### config.mk
export PLATFORM = asap7
export DESIGN_NAME = vga_timing
export DESIGN_NICKNAME = d
export VERILOG_FILES = /design/src/rtl/vga_pkg.sv /design/src/rtl/vga_axis_cnt.sv /design/src/rtl/vga_timing.sv
export SDC_FILE = /design/constraint.sdc
export NUM_CORES = 1
export LEC_CHECK = 0
export BUFFER_PORTS_ARGS = -buffer_cell BUFx2_ASAP7_75t_R
export CAP_MARGIN = 10
export CORE_MARGIN = 1
export CORE_UTILIZATION = 53
export CORNER = TC
export CTS_CLUSTER_DIAMETER = 20
export CTS_CLUSTER_SIZE = 8
export DETAILED_ROUTE_END_ITERATION = 7
export PLACE_DENSITY = 0.87
export SETUP_SLACK_MARGIN = 40.0
export SLEW_MARGIN = 30
export SYNTH_ARGS = -nofsm -noshare
export SYNTH_HDL_FRONTEND = slang
export SYNTH_HIERARCHICAL = 1
export SYNTH_MINIMUM_KEEP_SIZE = 0
export SYNTH_SLANG_ARGS = --single-unit
### constraint.sdc
# times in ps, capacitances in fF
create_clock -name pclk -period 490 [get_ports pclk]
set_input_delay 122.5 -clock pclk [delete_from_list [all_inputs] [get_ports pclk]]
set_output_delay 122.5 -clock pclk [all_outputs]
set_load 1 [all_outputs]
### src/rtl/vga_pkg.sv
// Shared video-mode constants (SVGA 800x600@60 Hz, 40 MHz pclk) and small helpers
// used by every block in the video pipeline.
package vga_pkg;

  localparam int   VGA_H_ACTIVE = 800;
  localparam int   VGA_H_FP     = 40;
  localparam int   VGA_H_SYNC   = 128;
  localparam int   VGA_H_BP     = 88;

  localparam int   VGA_V_ACTIVE = 600;
  localparam int   VGA_V_FP     = 1;
  localparam int   VGA_V_SYNC   = 4;
  localparam int   VGA_V_BP     = 23;

  localparam logic VGA_H_POL    = 1'b1;
  localparam logic VGA_V_POL    = 1'b1;

  localparam int   VGA_CW       = 11;

  function automatic int axis_total(input int active, input int fp, input int sync, input int bp);
    return active + fp + sync + bp;
  endfunction

  localparam int   VGA_H_TOTAL  = axis_total(VGA_H_ACTIVE, VGA_H_FP, VGA_H_SYNC, VGA_H_BP);
  localparam int   VGA_V_TOTAL  = axis_total(VGA_V_ACTIVE, VGA_V_FP, VGA_V_SYNC, VGA_V_BP);

endpackage

### src/rtl/vga_axis_cnt.sv
// One raster axis: wrapping position counter plus registered sync/blank strobes that are
// decoded from the next count so they change on the same edge as the count itself.
module vga_axis_cnt
  import vga_pkg::*;
#(
  parameter int   ACTIVE = VGA_H_ACTIVE,
  parameter int   FP     = VGA_H_FP,
  parameter int   SYNC   = VGA_H_SYNC,
  parameter int   BP     = VGA_H_BP,
  parameter logic POL    = 1'b1,
  parameter int   CW     = VGA_CW
) (
  input  logic          pclk,
  input  logic          rst_n,
  input  logic          step,
  output logic [CW-1:0] count,
  output logic          sync,
  output logic          blnk,
  output logic          wrap
);

  localparam int TOTAL = axis_total(ACTIVE, FP, SYNC, BP);

  localparam logic [CW-1:0] L_LAST       = CW'(TOTAL - 1);
  localparam logic [CW-1:0] L_ACTIVE     = CW'(ACTIVE);
  // One extra bit so a sync window ending exactly at 2**CW still compares correctly.
  localparam logic [CW:0]   L_SYNC_START = (CW+1)'(ACTIVE + FP);
  localparam logic [CW:0]   L_SYNC_END   = (CW+1)'(ACTIVE + FP + SYNC);

  logic [CW-1:0] r_count;
  logic          r_sync;
  logic          r_blnk;

  logic [CW-1:0] w_next;
  logic          w_at_last;
  logic          w_sync_next;
  logic          w_blnk_next;

  always_comb begin
    w_at_last   = (r_count == L_LAST);
    w_next      = w_at_last ? '0 : r_count + CW'(1);
    w_sync_next = ({1'b0, w_next} >= L_SYNC_START) && ({1'b0, w_next} < L_SYNC_END);
    w_blnk_next = (w_next >= L_ACTIVE);
  end

  always_ff @(posedge pclk or negedge rst_n) begin
    if (!rst_n) begin
      r_count <= '0;
      r_sync  <= ~POL;
      r_blnk  <= 1'b0;
    end else if (step) begin
      r_count <= w_next;
      r_sync  <= w_sync_next ? POL : ~POL;
      r_blnk  <= w_blnk_next;
    end
  end

  // Combinational: tells the caller this edge takes the counter back to zero.
  assign wrap  = step & w_at_last;

  assign count = r_count;
  assign sync  = r_sync;
  assign blnk  = r_blnk;

endmodule

### src/rtl/vga_timing.sv
// VGA raster timing generator: horizontal/vertical counters, blanking, sync and a
// frame_start pulse, all registered and aligned to the same pclk edge.
module vga_timing
  import vga_pkg::*;
#(
  parameter int   H_ACTIVE = VGA_H_ACTIVE,
  parameter int   H_FP     = VGA_H_FP,
  parameter int   H_SYNC   = VGA_H_SYNC,
  parameter int   H_BP     = VGA_H_BP,
  parameter int   V_ACTIVE = VGA_V_ACTIVE,
  parameter int   V_FP     = VGA_V_FP,
  parameter int   V_SYNC   = VGA_V_SYNC,
  parameter int   V_BP     = VGA_V_BP,
  parameter logic H_POL    = VGA_H_POL,
  parameter logic V_POL    = VGA_V_POL,
  parameter int   CW       = VGA_CW
) (
  input  logic          pclk,
  input  logic          rst_n,
  input  logic          en,
  output logic [CW-1:0] hcount,
  output logic [CW-1:0] vcount,
  output logic          hsync,
  output logic          vsync,
  output logic          hblnk,
  output logic          vblnk,
  output logic          frame_start
);

  logic w_h_wrap;
  logic w_v_wrap;
  logic w_v_step;
  logic r_frame_start;

  // The vertical axis only moves on the edge that ends a line.
  assign w_v_step = en & w_h_wrap;

  vga_axis_cnt #(
    .ACTIVE (H_ACTIVE),
    .FP     (H_FP),
    .SYNC   (H_SYNC),
    .BP     (H_BP),
    .POL    (H_POL),
    .CW     (CW)
  ) u_h_axis (
    .pclk  (pclk),
    .rst_n (rst_n),
    .step  (en),
    .count (hcount),
    .sync  (hsync),
    .blnk  (hblnk),
    .wrap  (w_h_wrap)
  );

  vga_axis_cnt #(
    .ACTIVE (V_ACTIVE),
    .FP     (V_FP),
    .SYNC   (V_SYNC),
    .BP     (V_BP),
    .POL    (V_POL),
    .CW     (CW)
  ) u_v_axis (
    .pclk  (pclk),
    .rst_n (rst_n),
    .step  (w_v_step),
    .count (vcount),
    .sync  (vsync),
    .blnk  (vblnk),
    .wrap  (w_v_wrap)
  );

  // Both wraps already carry en, so a disabled edge always clears the pulse.
  always_ff @(posedge pclk or negedge rst_n) begin
    if (!rst_n) begin
      r_frame_start <= 1'b0;
    end else begin
      r_frame_start <= w_h_wrap & w_v_wrap;
    end
  end

  assign frame_start = r_frame_start;

endmodule

# Yosys cells after proc, flatten, opt, wreduce, memory -nomap -nowiden
# Index checks and enable logic that the tools add are counted.
# classes
addsub,2
magnitude_cmp,6
eq_ne,2
mux,4
n_bitwise,4
reduce_logical,2
# op_table
cell,count
11-bit by 10-bit greater-or-equal comparator with 1-bit output (second input constant),4
11-bit by 1-bit adder with 11-bit output (second input constant),2
11-bit by 10-bit less-than comparator with 1-bit output (second input constant),2
11-bit 2-to-1 mux,2
11-bit by 10-bit == test with 1-bit output (second input constant),1
11-bit == test (second input constant),1
1-bit bitwise AND,4
1-bit logical AND,2
1-bit 2-to-1 mux,2
# totals
register_bits,27
input_bits,3
out_inout_bits,27
wordCells,27

# Longest topological paths before layout
# Gate-level depths: netlist (run 1).
# logic_depth
word_depth,5
depth_mapped,12
mapped_depth_nobuf,10

# By module
# The synthesis (run 1) kept the hierarchy.
# modules_own_cells
module,n_inst,cells_each,area_per_inst_um2,seq_area_each_um2
vga_axis_cnt at u_v_axis,1,88,11.897,4.928
vga_axis_cnt at u_h_axis,1,83,11.533,4.928
vga_timing,1,5,0.758,0.379

# Worst setup path after synthesis (run 1)
# No wires, ideal clock.
# synth_path
path_type,in2reg
from,in en
to,"reg u_v_axis.r_count[4], in the netlist u_v_axis/count[4]"
setup_ps,18.7
arrival_ps,421.2
required_ps,471.3
setup_slack_ps,50.1
stages,11
path_buffers,2
cell_sequence,BUFx2 > NAND2x1 > OR4x1 > INVx1 > AND2x4 > BUFx2 > INVx2 > OR3x1 > OR3x1 > XNOR2x2 > AND2x2
# synth_between
elab_chain_len,2
# synth_lines
item,line,source
from (decl),vga_timing.sv:20,"input logic en,"
1-bit bitwise AND,vga_axis_cnt.sv:59,assign wrap = step & w_at_last;
via w_h_wrap,vga_timing.sv:30,logic w_h_wrap;
1-bit bitwise AND,vga_timing.sv:36,assign w_v_step = en & w_h_wrap;
via w_v_step,vga_timing.sv:32,logic w_v_step;
to (signal assigned),vga_axis_cnt.sv:52,r_count <= w_next;
to (decl),vga_axis_cnt.sv:30,logic [CW-1:0] r_count;
# The timed path passes the listed nets, and every way through them passes these cells.
# A chain may end at the register's enable or synchronous reset.

# Worst setup path after layout (run 1)
# layout_path
from,"reg u_h_axis.r_count[5], in the netlist u_h_axis/count[5]"
to,"reg u_v_axis.r_count[4], in the netlist u_v_axis/count[4]"
# layout_between
elab_chain_len,3
# layout_lines
item,line,source
from (decl),vga_axis_cnt.sv:30,
from (signal assigned),vga_axis_cnt.sv:52,
11-bit == test,vga_axis_cnt.sv:40,w_at_last = (r_count == L_LAST);
1-bit bitwise AND,vga_axis_cnt.sv:59,
via w_h_wrap,vga_timing.sv:30,
1-bit bitwise AND,vga_timing.sv:36,
via w_v_step,vga_timing.sv:32,
# The timed path passes the listed nets, and every way through them passes these cells.

==> PnR_summary.wiki, run 1 <==
{| class="wikitable"
! Metric !! Value
|-
| Outcome || complete, no violations
|-
| Hold-fix buffers, CTS || 0
|-
| RSZ-0062 raised after global routing || no
|-
| Actual transition at the worst max-transition pin || 123 ps
|-
| Wire length of the first global-routing pass || 703 µm
|-
| Crit end category || flip-flop
|-
| Setup Crit Path Kind || flip-flop to flip-flop
|-
| Final critical-path share of the clock period || 86.7%
|-
| Area taken by multi-input logic gates || around 12 µm²
|-
| Endpoint, Worst Hold || u_v_axis/sync
|-
| Headroom to the max-slew limit || 61.6%
|-
| Number of library cell types mapped by synthesis || 31
|-
| Source of the worst register-to-register timing path || u_h_axis/count[5]
|-
| Final min period || about 420 ps
|-
| Wire length per cell after detailed routing || 1.55 µm
|-
| Post-CTS setup buffer count || 0
|-
| Total global routing track utilization || about 7%
|-
| Setup_tns || 0 ps
|-
| Critical R2R Capture || u_v_axis/count[4]
|-
| Count of max-cap constraint violations || 0
|-
| Number of cells on the worst hold path || 2
|-
| Fraction of layout instances using a drive strength above 1 || 32.6%
|-
| Final number of max-transition violations || 0
|-
| Total M4 wirelength after detailed routing || 49 µm
|-
| Post-Route Hold Slack || 67.8 ps
|-
| Vias in the first global route || 1575
|-
| Num rows || 24
|-
| CORE AREA || 43.4 µm²
|-
| DIE AREA || 76.7 µm²
|-
| Count of pins on the block boundary || 30
|-
| Hold wc startpoint || u_v_axis/sync
|-
| Worst EP required || 528 ps
|-
| Share of the yosys chip area belonging to registers || 42.3%
|-
| Sort of element at the start of the critical path || flip-flop
|-
| Clock latency reported for the late side of the worst-skew pair || ~52 ps
|-
| Number of detailed-route iterations in the first pass || 4
|-
| DRT M2 WL || ~160 µm
|-
| Number of cells in the finished layout apart from fillers || 275
|-
| Cell count after synthesis || 176
|-
| # port buffers || 29
|-
| Leakage power || 21.5 nW
|-
| Post-DP HPWL || 333 µm
|-
| Area of placed instances || 28.2 µm²
|-
| Cell Chain, Critical Path || INVx1 -> OR5x1 -> OR4x1 -> INVx1 -> AND2x4 -> INVx2 -> OR3x1 -> OR3x1 -> XNOR2x2 -> AND2x2
|-
| Max clock buf depth || 2
|-
| TritonCTS buffer count || 3
|-
| Post-synthesis instance area || about 24 µm²
|-
| Cell family with most CP delay || simple AND/OR/NAND/NOR gates
|-
| Syn avg cell area || around 0.14 µm²
|-
| Highest cell delay on the worst timing path || roughly 91 ps
|-
| Slowest stage cell, crit path || DFFASRHQNx1
|-
| Number of warning messages in the yosys log || 34
|-
| Type of the tightest min-delay check || flip-flop to flip-flop
|-
| Final setup viols || 0
|-
| Effective utilization at floorplan || 55.7%
|-
| Post-Route WL || 426 µm
|-
| Worst-case vdd ir drop || 0.00194 V
|-
| Worst-path fanout max || 10
|-
| Largest net degree at the start of global routing || 28
|-
| Fraction of registers with async set or reset after synthesis || 100%
|-
| Leftover overflow at the end of global routing || 0
|-
| FF/Latch Area || 10.2 µm²
|-
| Height of the die || 8.76 µm
|-
| Sinks on the clock net || 27
|-
| Main flop type after synthesis || DFFASRHQNx1
|-
| DP Cell Count || roughly 270
|-
| Number of nets with antenna violations after routing || 0
|-
| Clock Tree Root || BUFx2
|-
| Final routed DRC violation total || 0
|-
| Hold Violations, Final || 0
|-
| Post-route cell area || 28.6 µm²
|-
| Number of vias per cell || 6.19
|-
| M3 WL || 199 µm
|-
| Worst-case register-to-register setup slack || ~65 ps
|-
| Power, Total || 0.214 mW
|-
| Flip-flop and latch count after synthesis || 27
|-
| DIE WIDTH || 8.76 µm
|-
| Clock skew || 5.35 ps
|-
| Maximum clock frequency || 2350 MHz
|-
| # fillers || 254
|-
| Sum of buffers and inverters on the critical path || 3
|-
| 1st-iter DRT viols || 43
|-
| Worst R2R Path Depth || 10
|-
| Growth of design area from synthesis to finish || 18.3%
|-
| Arrival time at the worst endpoint || 463 ps
|-
| Global placement routability congestion || 0.512
|-
| Power density cells || 7470 nW/µm²
|-
| Maximum level of the CTS H-tree || 1
|-
| Uppermost layer routed || M5
|-
| CTS tree || built
|-
| Clk pin slew, worst setup/hold paths || 46 ps
|-
| Count of antenna diodes in the layout || 0
|-
| Post-layout net count || approximately 230
|-
| Routed via count || 1703
|-
| Cells resized by post-CTS repair || 0
|}
## worst min-delay path, delay by kind of cell, from the launching register on
kind                   cells  cell delay [ps]
AOI/OAI and AO/OA          1               21
buffers and inverters      1               10
DFF                        1               60
## power by group
part | internal (mW) | switching [mW]
clock network | 0.0149 | 0.0194
registers | 0.0706 | 0.0238
logic | 0.0472 | 0.0378
## flip-flops by register name, summed over array words and instances (netlist names)
register / cells
u_h_axis/count: 11
u_h_axis/sync: 1
frame_start: 1
u_v_axis/sync: 1
u_h_axis/blnk: 1
u_v_axis/count: 11
u_v_axis/blnk: 1
## area by class of cell
type | count | share of cell area, %
Multi-Input combinational cell | 107 | 41.1
Sequential cell | 27 | 35.8
Timing Repair Buffer | 30 | 7.69
Inverter | 32 | 4.94
Tap cell | 48 | 4.89
Tie cell | 27 | 4.13
Clock buffer | 4 | 1.48
## cell usage after synthesis (7+ instances only)
cell | number | share of area [%]
OR3x1 | 11 | 4.0
INVx1 | 31 | 5.6
AO21x1 | 11 | 4.0
NOR2x1 | 7 | 2.5
AND2x2 | 11 | 4.0
NAND2x1 | 10 | 3.6
XNOR2x2 | 13 | 8.6
DFFASRHQNx1 | 27 | 42
## kinds of logic (layout without fill, tap and decap cells)
kind of cell,count (synthesis),count (layout),share of synthesized area (%)
XOR/XNOR,13,13,8.62
buffers and inverters,39,66,8.50
flip-flops,27,27,42.3
AND/OR/NAND/NOR,66,66,27.0
AO/OA/AOI/OAI,28,28,13.0
other,3,27,0.542
## worst max path at each step
stage | start | end | slack, ps | cells after the start
detailed placement | en | u_v_axis/count[4] | 56 | 10
floorplan | en | u_v_axis/count[4] | 50 | 11
CTS | u_h_axis/count[5] | u_v_axis/count[4] | 67 | 10
global route | u_h_axis/count[5] | u_v_axis/count[4] | 53 | 10
global placement | en | u_v_axis/count[4] | 62 | 10
finish | u_h_axis/count[5] | u_v_axis/count[4] | 65 | 10
## stage by stage
step	setup WS [ps]	utilization [%]
CTS	67.1	66.0
floorplan	50.1	-
detailed placement	56.0	65.0
global route	53.1	66.0
global placement	62.3	65.0
finish	65.3	66.0
## placed cells by master (no fill, tap or decap), types with 7 or more instances in the layout
cell type and instances:
DFFASRHQNx1 27, AO21x1 11, NOR2x1 7, BUFx2 32
TIEHIx1 27, OR3x1 11, NAND2x1 10, INVx1 31
AND2x2 11, XNOR2x2 13
## routing by layer
metal	vias up	GRT usage, %
M1	659	-
M2	900	16.7
M3	127	13.5
M4	17	1.93
M5	0	2.24
M6	0	0
M7	-	0
(Power assumes the default switching activity.)
==> run 2: changes to the inputs <==
--- a/config.mk
+++ b/config.mk
@@ -18,6 +18,4 @@
 export SLEW_MARGIN = 30
 export SYNTH_ARGS = -nofsm -noshare
 export SYNTH_HDL_FRONTEND = slang
-export SYNTH_HIERARCHICAL = 1
-export SYNTH_MINIMUM_KEEP_SIZE = 0
 export SYNTH_SLANG_ARGS = --single-unit
==> run 2 against run 1 <==
First-iteration DRC count down 19%. Die area is 1.1% lower. Global-route usage is 0.47 points lower. Critical endpoint is now u_v_axis.sync. Hold slack got worse by 13 ps. Maximum frequency increased by 24%. Largest cell class unchanged. Synthesized cell count unchanged. Critical path depth down 4. Synthesized area fell by 1.4%. Final cell count is 0.73% higher. Register-to-register slack better by 82 ps. Flip-flop and latch count is the same.
==> PnR_summary.wiki, run 2 <==
{| class="wikitable"
! Metric !! Value
|-
| Setup Crit Path Kind || flip-flop to flip-flop
|-
| Cell count after synthesis || 176
|-
| Effective utilization at floorplan || a little under three fifths
|-
| Switching fraction of total power || 37.7%
|-
| # port buffers || 29
|-
| Share of the yosys chip area belonging to registers || 42.9%
|-
| Post-DP HPWL || 299 µm
|-
| Actual transition at the worst max-transition pin || approximately 120 ps
|-
| Worst-path fanout max || 6
|-
| Total global routing track utilization || under 10%
|-
| Clock Tree Root || BUFx2
|-
| Share of synthesized cell area in full adder, half adder and majority cells || 0%
|-
| Count of max-cap constraint violations || 0
|-
| Growth of design area from synthesis to finish || 18.8%
|-
| Number of vias per cell || 6.19
|-
| Combinational family with the most area after synthesis || simple AND/OR/NAND/NOR gates
|-
| Post-Route WL || 388 µm
|-
| DIE WIDTH || 8.71 µm
|-
| Flip-flop and latch count after synthesis || 27
|-
| Post-layout net count || around 230
|-
| Outcome || complete, no violations
|-
| Hold Violations, Final || 0
|-
| Fraction of layout instances using a drive strength above 1 || 27.5%
|-
| Max clock buf depth || 2
|-
| Combinational group share of total power || 39.3%
|-
| Wire length of the first global-routing pass || approximately 650 µm
|-
| Slowest stage cell, crit path || DFFASRHQNx1
|-
| Clock skew || 5.34 ps
|-
| Final number of max-transition violations || 0
|-
| Commonest non-fill, non-tap cell in the layout || BUFx2
|-
| Setup_tns || 0 ps
|-
| Parity-gate share of the synthesized area counting xor and xnor cells || 9.47%
|-
| Power share of the sequential group || roughly 48%
|-
| Power density cells || 7340 nW/µm²
|-
| Switch Pwr || 0.0784 mW
|-
| Post-Route Hold Slack || 55.2 ps
|-
| Cell with the most instances after synthesis || INVx1
|-
| Area of placed instances || 28.1 µm²
|-
| Sinks on the clock net || 27
|-
| Type of the tightest min-delay check || flip-flop to flip-flop
|-
| Number of detailed-route iterations in the first pass || 2
|-
| Internal power || 0.129 mW
|-
| Crit end category || flip-flop
|-
| Cells resized by post-CTS repair || 0
|-
| Main flop type after synthesis || DFFASRHQNx1
|-
| Vias in the first global route || about 1500
|-
| TritonCTS buffer count || 3
|-
| Clk pin slew, worst setup/hold paths || about 43 ps
|-
| Fraction of registers with async set or reset after synthesis || 100%
|-
| Number of library cell types mapped by synthesis || 26
|-
| Routed via count || 1716
|-
| Final setup viols || 0
|-
| Final routed DRC violation total || 0
|-
| Synth top area share || 42.9%
|-
| CTS tree || built
|-
| Worst-case vdd ir drop || 0.00180 V
|-
| Share of power burned in the clock network || 13.1%
|-
| Wire length per cell after detailed routing || approximately 1.4 µm
|-
| Syn avg cell area || 0.136 µm²
|-
| Global placement routability congestion || 0.496
|-
| Post-synthesis instance area || ~24 µm²
|-
| Cell Chain, Critical Path || OR5x1 -> OR5x1 -> XNOR2x1 -> OR2x2 -> OR4x1 -> OAI21x1
|-
| Number of warning messages in the yosys log || 1
|-
| Highest cell delay on the worst timing path || between 80 and 90 ps
|-
| Power, Total || ~0.21 mW
|-
| Commonest cells post-synth || INVx1, DFFASRHQNx1, AO21x1, OR3x1, XNOR2x2
|-
| Maximum clock frequency || 2910 MHz
|-
| Number of nets with antenna violations after routing || 0
|-
| Clock latency reported for the late side of the worst-skew pair || slightly above 50 ps
|-
| Number of cells in the finished layout apart from fillers || 277
|-
| Critical Path Most Common Cell || OR5x1
|-
| Maximum level of the CTS H-tree || 1
|-
| Post-route cell area || 28.3 µm²
|-
| Post-CTS setup buffer count || 0
|-
| Share of the synthesized area in compound gates (AO/OA/AOI/OAI) || 13.6%
|-
| DP Cell Count || between 200 and 300
|-
| Height of the die || 8.71 µm
|-
| Commonest cells after routing, fill and taps aside || BUFx2, INVx1, DFFASRHQNx1, TIEHIx1, AO21x1
|-
| Leftover overflow at the end of global routing || 0
|-
| CORE AREA || 43.0 µm²
|-
| RSZ-0062 raised after global routing || no
|-
| Hold-fix buffers, CTS || 0
|-
| 1st-iter DRT viols || 35
|-
| Worst EP required || 523 ps
|-
| Leakage power || a little over 20 nW
|-
| Cell type with the largest total area after synthesis || DFFASRHQNx1
|-
| DIE AREA || about 76 µm²
|-
| Headroom to the max-slew limit || between 60 and 70%
|-
| Final critical-path share of the clock period || 70.0%
|-
| Largest net degree at the start of global routing || 28
|-
| Count of pins on the block boundary || 30
|-
| Sort of element at the start of the critical path || flip-flop
|-
| Final min period || around 340 ps
|-
| Count of antenna diodes in the layout || 0
|-
| Num rows || 24
|-
| Top cells by area in the synthesized netlist || DFFASRHQNx1, XNOR2x2, INVx1
|-
| Post-synthesis share of cell area spent on and, or, nand and nor gates || 26.0%
|-
| Arrival time at the worst endpoint || 376 ps
|}
[run 2: per-layer routing]
layer | wire (µm) | vias to the layer above | track usage [%]
M2 | 135 | 911 | 15.2
M3 | 191 | 113 | 12.4
M1 | - | 669 | -
M6 | 0 | 0 | 0
M4 | 43 | 23 | 1.35
M7 | 0 | - | 0
M5 | 19 | 0 | 3.11
[run 2: cell type report]
class,count,area (µm²)
Fill cell,242,14.7
Tap cell,48,1.40
Sequential cell,27,10.2
Timing Repair Buffer,29,2.11
Inverter,32,1.40
Tie cell,27,1.18
Multi-Input combinational cell,110,11.7
Clock buffer,4,0.292
[run 2: kinds of logic (layout without fill, tap and decap cells)]
family	after synthesis	count (layout)
AND/OR/NAND/NOR	65	65
flip-flops	27	27
other	1	27
XOR/XNOR	14	14
AO/OA/AOI/OAI	31	31
buffers and inverters	38	65
[run 2: metrics by stage]
stage	util, %	setup WS, ps
after detailed placement	65.2	151
after global placement	65.2	154
after global routing	65.9	139
final	65.9	147
after floorplan	-	162
after CTS	65.9	147
[run 2: worst max-delay path: cells and delay by family (launching register included)]
kind / cells / cell delay (ps)
flip-flops: 1 / 87
AO/OA/AOI/OAI: 1 / 13
AND/OR/NAND/NOR: 4 / 197
XOR/XNOR: 1 / 28
[run 2: power groups by stage]
| stage | Clock (mW) | Sequential [mW] | Combinational [mW] |
|---|---|---|---|
| final | 0.0272 | 0.0989 | 0.0818 |
| after CTS | 0.0277 | 0.0988 | 0.0825 |
| after global placement | 0 | 0.101 | 0.0812 |
| after global routing | 0.0296 | 0.101 | 0.0862 |
| after floorplan | 0 | 0.0923 | 0.0697 |
| after detailed placement | 0 | 0.101 | 0.0822 |
[run 2: final timing paths]
kind / startpoint / end / slack [ps] / depth (start not counted)
worst max register to register: u_v_axis.count[3] / u_v_axis.sync / 147 / 6
worst max-delay path: u_v_axis.count[3] / u_v_axis.sync / 147 / 6
max in group asynchronous: rst_n / u_v_axis.count[5] / 380 / 1
worst min-delay path: u_v_axis.blnk / u_v_axis.blnk / 55 / 1
worst min register to register: u_v_axis.blnk / u_v_axis.blnk / 55 / 1
min in group asynchronous: rst_n / u_h_axis.count[0] / 81 / 1
==> run 3: changes to the inputs <==
--- a/config.mk
+++ b/config.mk
@@ -5,6 +5,7 @@
 export SDC_FILE = /design/constraint.sdc
 export NUM_CORES = 1
 export LEC_CHECK = 0
+export ABC_AREA = 1
 export BUFFER_PORTS_ARGS = -buffer_cell BUFx2_ASAP7_75t_R
 export CAP_MARGIN = 10
 export CORE_MARGIN = 1
@@ -13,7 +14,7 @@
 export CTS_CLUSTER_DIAMETER = 20
 export CTS_CLUSTER_SIZE = 8
 export DETAILED_ROUTE_END_ITERATION = 7
-export PLACE_DENSITY = 0.87
+export PLACE_DENSITY = 0.86
 export SETUP_SLACK_MARGIN = 40.0
 export SLEW_MARGIN = 30
 export SYNTH_ARGS = -nofsm -noshare
==> constraint.sdc (replaced) <==
# times in ps, capacitances in fF
create_clock -name pclk -period 340 [get_ports pclk]
set_input_delay 85 -clock pclk [delete_from_list [all_inputs] [get_ports pclk]]
set_output_delay 85 -clock pclk [all_outputs]
set_load 1 [all_outputs]
==> run 3 against run 2 <==
Clock-buffer cell count unchanged. Routed wire length up 21%. Register-to-register slack worse by 96 ps. Critical path depth up 3. Combinational power rose to 2.9 times the previous value. First-iteration DRC count down 34%. Clock skew down 0.26 ps. Critical path type unchanged. Critical endpoint is now u_v_axis.blnk.
==> PnR_summary.wiki, run 3 <==
{| class="wikitable"
! Metric !! Value
|-
| Outcome || complete, no violations
|-
| Clk pin slew, worst setup/hold paths || 44 ps
|-
| Hold Violations, Final || 0
|-
| Setup Crit Path Kind || flip-flop to flip-flop
|-
| Global placement routability congestion || 0.529
|-
| Main flop type after synthesis || DFFASRHQNx1
|-
| Maximum level of the CTS H-tree || 1
|-
| Clock latency reported for the late side of the worst-skew pair || 51 ps
|-
| CORE AREA || 50.8 µm²
|-
| Post-DP HPWL || 383 µm
|-
| Number of warning messages in the yosys log || 1
|-
| Top cells by area in the synthesized netlist || DFFASRHQNx1, NAND2x1, NOR2x1
|-
| # fillers || 279
|-
| Routed via count || between 1500 and 2000
|-
| # port buffers || 29
|-
| Syn avg cell area || 0.135 µm²
|-
| Cell type with the largest total area after synthesis || DFFASRHQNx1
|-
| Sinks on the clock net || 27
|-
| Maximum clock frequency || 3450 MHz
|-
| Total global routing track utilization || approximately 6.9%
|-
| Headroom to the max-slew limit || a little over three fifths
|-
| Flip-flop and latch count after synthesis || 27
|-
| Final critical-path share of the clock period || 85.2%
|-
| Number of library cell types mapped by synthesis || 31
|-
| Cell Chain, Critical Path || INVx4 -> NAND2x1 -> NOR2x2 -> AND2x4 -> XOR2x1 -> OAI21x1 -> NOR3x1 -> AOI21x1 -> AOI21x1
|-
| Commonest cells post-synth || INVx1, DFFASRHQNx1, NAND2x1, NOR2x1, AO21x1
|-
| Clock Tree Root || BUFx2
|-
| CTS tree || built
|-
| Number of nets with antenna violations after routing || 0
|-
| Share of the yosys chip area belonging to registers || around 36%
|-
| Wire length of the first global-routing pass || roughly 800 µm
|-
| Setup_tns || 0 ps
|-
| Sum of buffers and inverters on the critical path || 1
|-
| Max clock buf depth || 2
|-
| Height of the die || 9.31 µm
|-
| Post-layout net count || roughly 280
|-
| Worst EP required || about 370 ps
|-
| Count of antenna diodes in the layout || 0
|-
| Sort of element at the start of the critical path || flip-flop
|-
| Effective utilization at floorplan || 55.7%
|-
| 1st-iter DRT viols || 23
|-
| DIE WIDTH || 9.31 µm
|-
| Clock skew || 5.08 ps
|-
| Arrival time at the worst endpoint || 324 ps
|-
| Cell count after synthesis || 209
|-
| Count of pins on the block boundary || 30
|-
| Post-Route WL || 470 µm
|-
| Final number of max-transition violations || 0
|-
| Number of vias per cell || between 5 and 6
|-
| Post-synthesis instance area || 28.3 µm²
|-
| Source of the worst register-to-register timing path || u_v_axis.count[2]
|-
| Final core utilization || between 60% and 70%
|-
| Actual transition at the worst max-transition pin || 120 ps
|-
| Growth of design area from synthesis to finish || 20.9%
|-
| DIE AREA || 86.6 µm²
|-
| Fraction of registers with async set or reset after synthesis || 100%
|-
| Wire length per cell after detailed routing || ~1.4 µm
|-
| RSZ-0062 raised after global routing || yes
|-
| Cell with the most instances after synthesis || INVx1
|-
| Worst-path fanout max || 5
|-
| Number of detailed-route iterations in the first pass || 3
|-
| Critical Path Most Common Cell || AOI21x1
|-
| Fraction of layout instances using a drive strength above 1 || 34.5%
|-
| Count of max-cap constraint violations || 0
|-
| Power density cells || 12200 nW/µm²
|-
| Num rows || 26
|-
| Commonest non-fill, non-tap cell in the layout || BUFx2
|-
| Crit end category || flip-flop
|-
| Leakage power || between 20 and 30 nW
|-
| Worst-case vdd ir drop || 0.00343 V
|-
| Worst-case register-to-register setup slack || 50 ps
|-
| Commonest cells after routing, fill and taps aside || BUFx2, INVx1, DFFASRHQNx1, TIEHIx1, NAND2x1
|-
| Worst R2R Path Depth || 9
|-
| Leftover overflow at the end of global routing || 0
|-
| Critical R2R Capture || u_v_axis.blnk
|-
| Largest net degree at the start of global routing || 28
|-
| Slowest stage cell, crit path || DFFASRHQNx1
|-
| TritonCTS buffer count || 3
|-
| Final min period || 290 ps
|-
| Type of the tightest min-delay check || primary input to async pin
|-
| Cell family with most CP delay || flip-flops
|-
| Highest cell delay on the worst timing path || 86 ps
|-
| Final setup viols || 0
|-
| Vias in the first global route || 1819
|-
| Final routed DRC violation total || 0
|-
| Synth top area share || 36.2%
|}
==> run 3: how the worst max path moves through the flow <==
stage | start | to | slack (ps) | cells past startpoint
2_1_floorplan | u_h_axis.count[1] | u_h_axis.sync | 54 | 10
3_3_place_gp | u_h_axis.count[1] | u_h_axis.sync | 42 | 10
3_5_place_dp | u_h_axis.count[1] | u_h_axis.sync | 37 | 10
4_1_cts | u_h_axis.count[3] | u_v_axis.sync | 41 | 9
5_1_grt | u_h_axis.count[3] | u_h_axis.sync | 38 | 10
6_report | u_v_axis.count[2] | u_v_axis.blnk | 50 | 9
==> run 3: routing by layer <==
metal	wire, µm	global-route usage [%]	vias to the layer above
M5	10	1.71	0
M4	34	1.73	14
M2	180	15.0	1035
M1	-	-	759
M7	0	0	-
M6	0	0	0
M3	244	15.0	82
==> run 3: layout make-up <==
class	count	area (µm²)	share of cell area, %
repair buffers	42	3.25	9.50
clock buffers	4	0.292	0.852
flip-flops and latches	27	10.2	29.9
tie cells	27	1.18	3.45
multi-input cells	141	16.0	46.6
well taps	52	1.52	4.43
inverters	37	1.79	5.24
==> run 3: worst register-to-register path, delay by kind of cell, from the launching register on <==
family                 cells  stage delay (ps)
AND/OR/NAND/NOR            4               87
buffers and inverters      1               21
XOR/XNOR                   1               30
flip-flops                 1               86
AO/OA/AOI/OAI              3               50
==> run 3: report_power, final <==
group,leakage [nW],switching [mW],internal [mW]
combinational,21.6,0.125,0.110
sequential,4.52,0.0298,0.113
clock,0.273,0.0271,0.0121
total,26.4,0.182,0.235
==> run 3: logic make-up after synthesis <==
| group | share of synthesized area, % |
|---|---|
| DFF | 36.2 |
| xor gates and xnor gates | 7.99 |
| and+or+nand+nor | 34.7 |
| AOI/OAI and AO/OA | 13.5 |
| buffers and inverters | 7.52 |
| other | 0.155 |
==> run 3: metrics by stage <==
step                      instance area, µm²  power (mW)  setup slack (ps)  hold slack (ps)  std cells
after floorplan                         29.4       0.321              53.5             63.8        235
after global placement                  32.8       0.364              42.3             68.2        314
after detailed placement                32.8       0.366              36.8             69.7        314
after CTS                               33.3       0.410              40.9             45.5        320
after global routing                    34.2       0.435              38.0             45.5        330
final                                   34.2       0.417              50.4             45.5        330
==> run 3: what timing repair did <==
item / 4_1_cts / 5_1_grt
hold buffers: 0 / 0
setup buffers: 2 / 10
pin swaps: 0 / 1
resized for setup: 0 / 1
endpoints found under the setup margin: 5 / 6
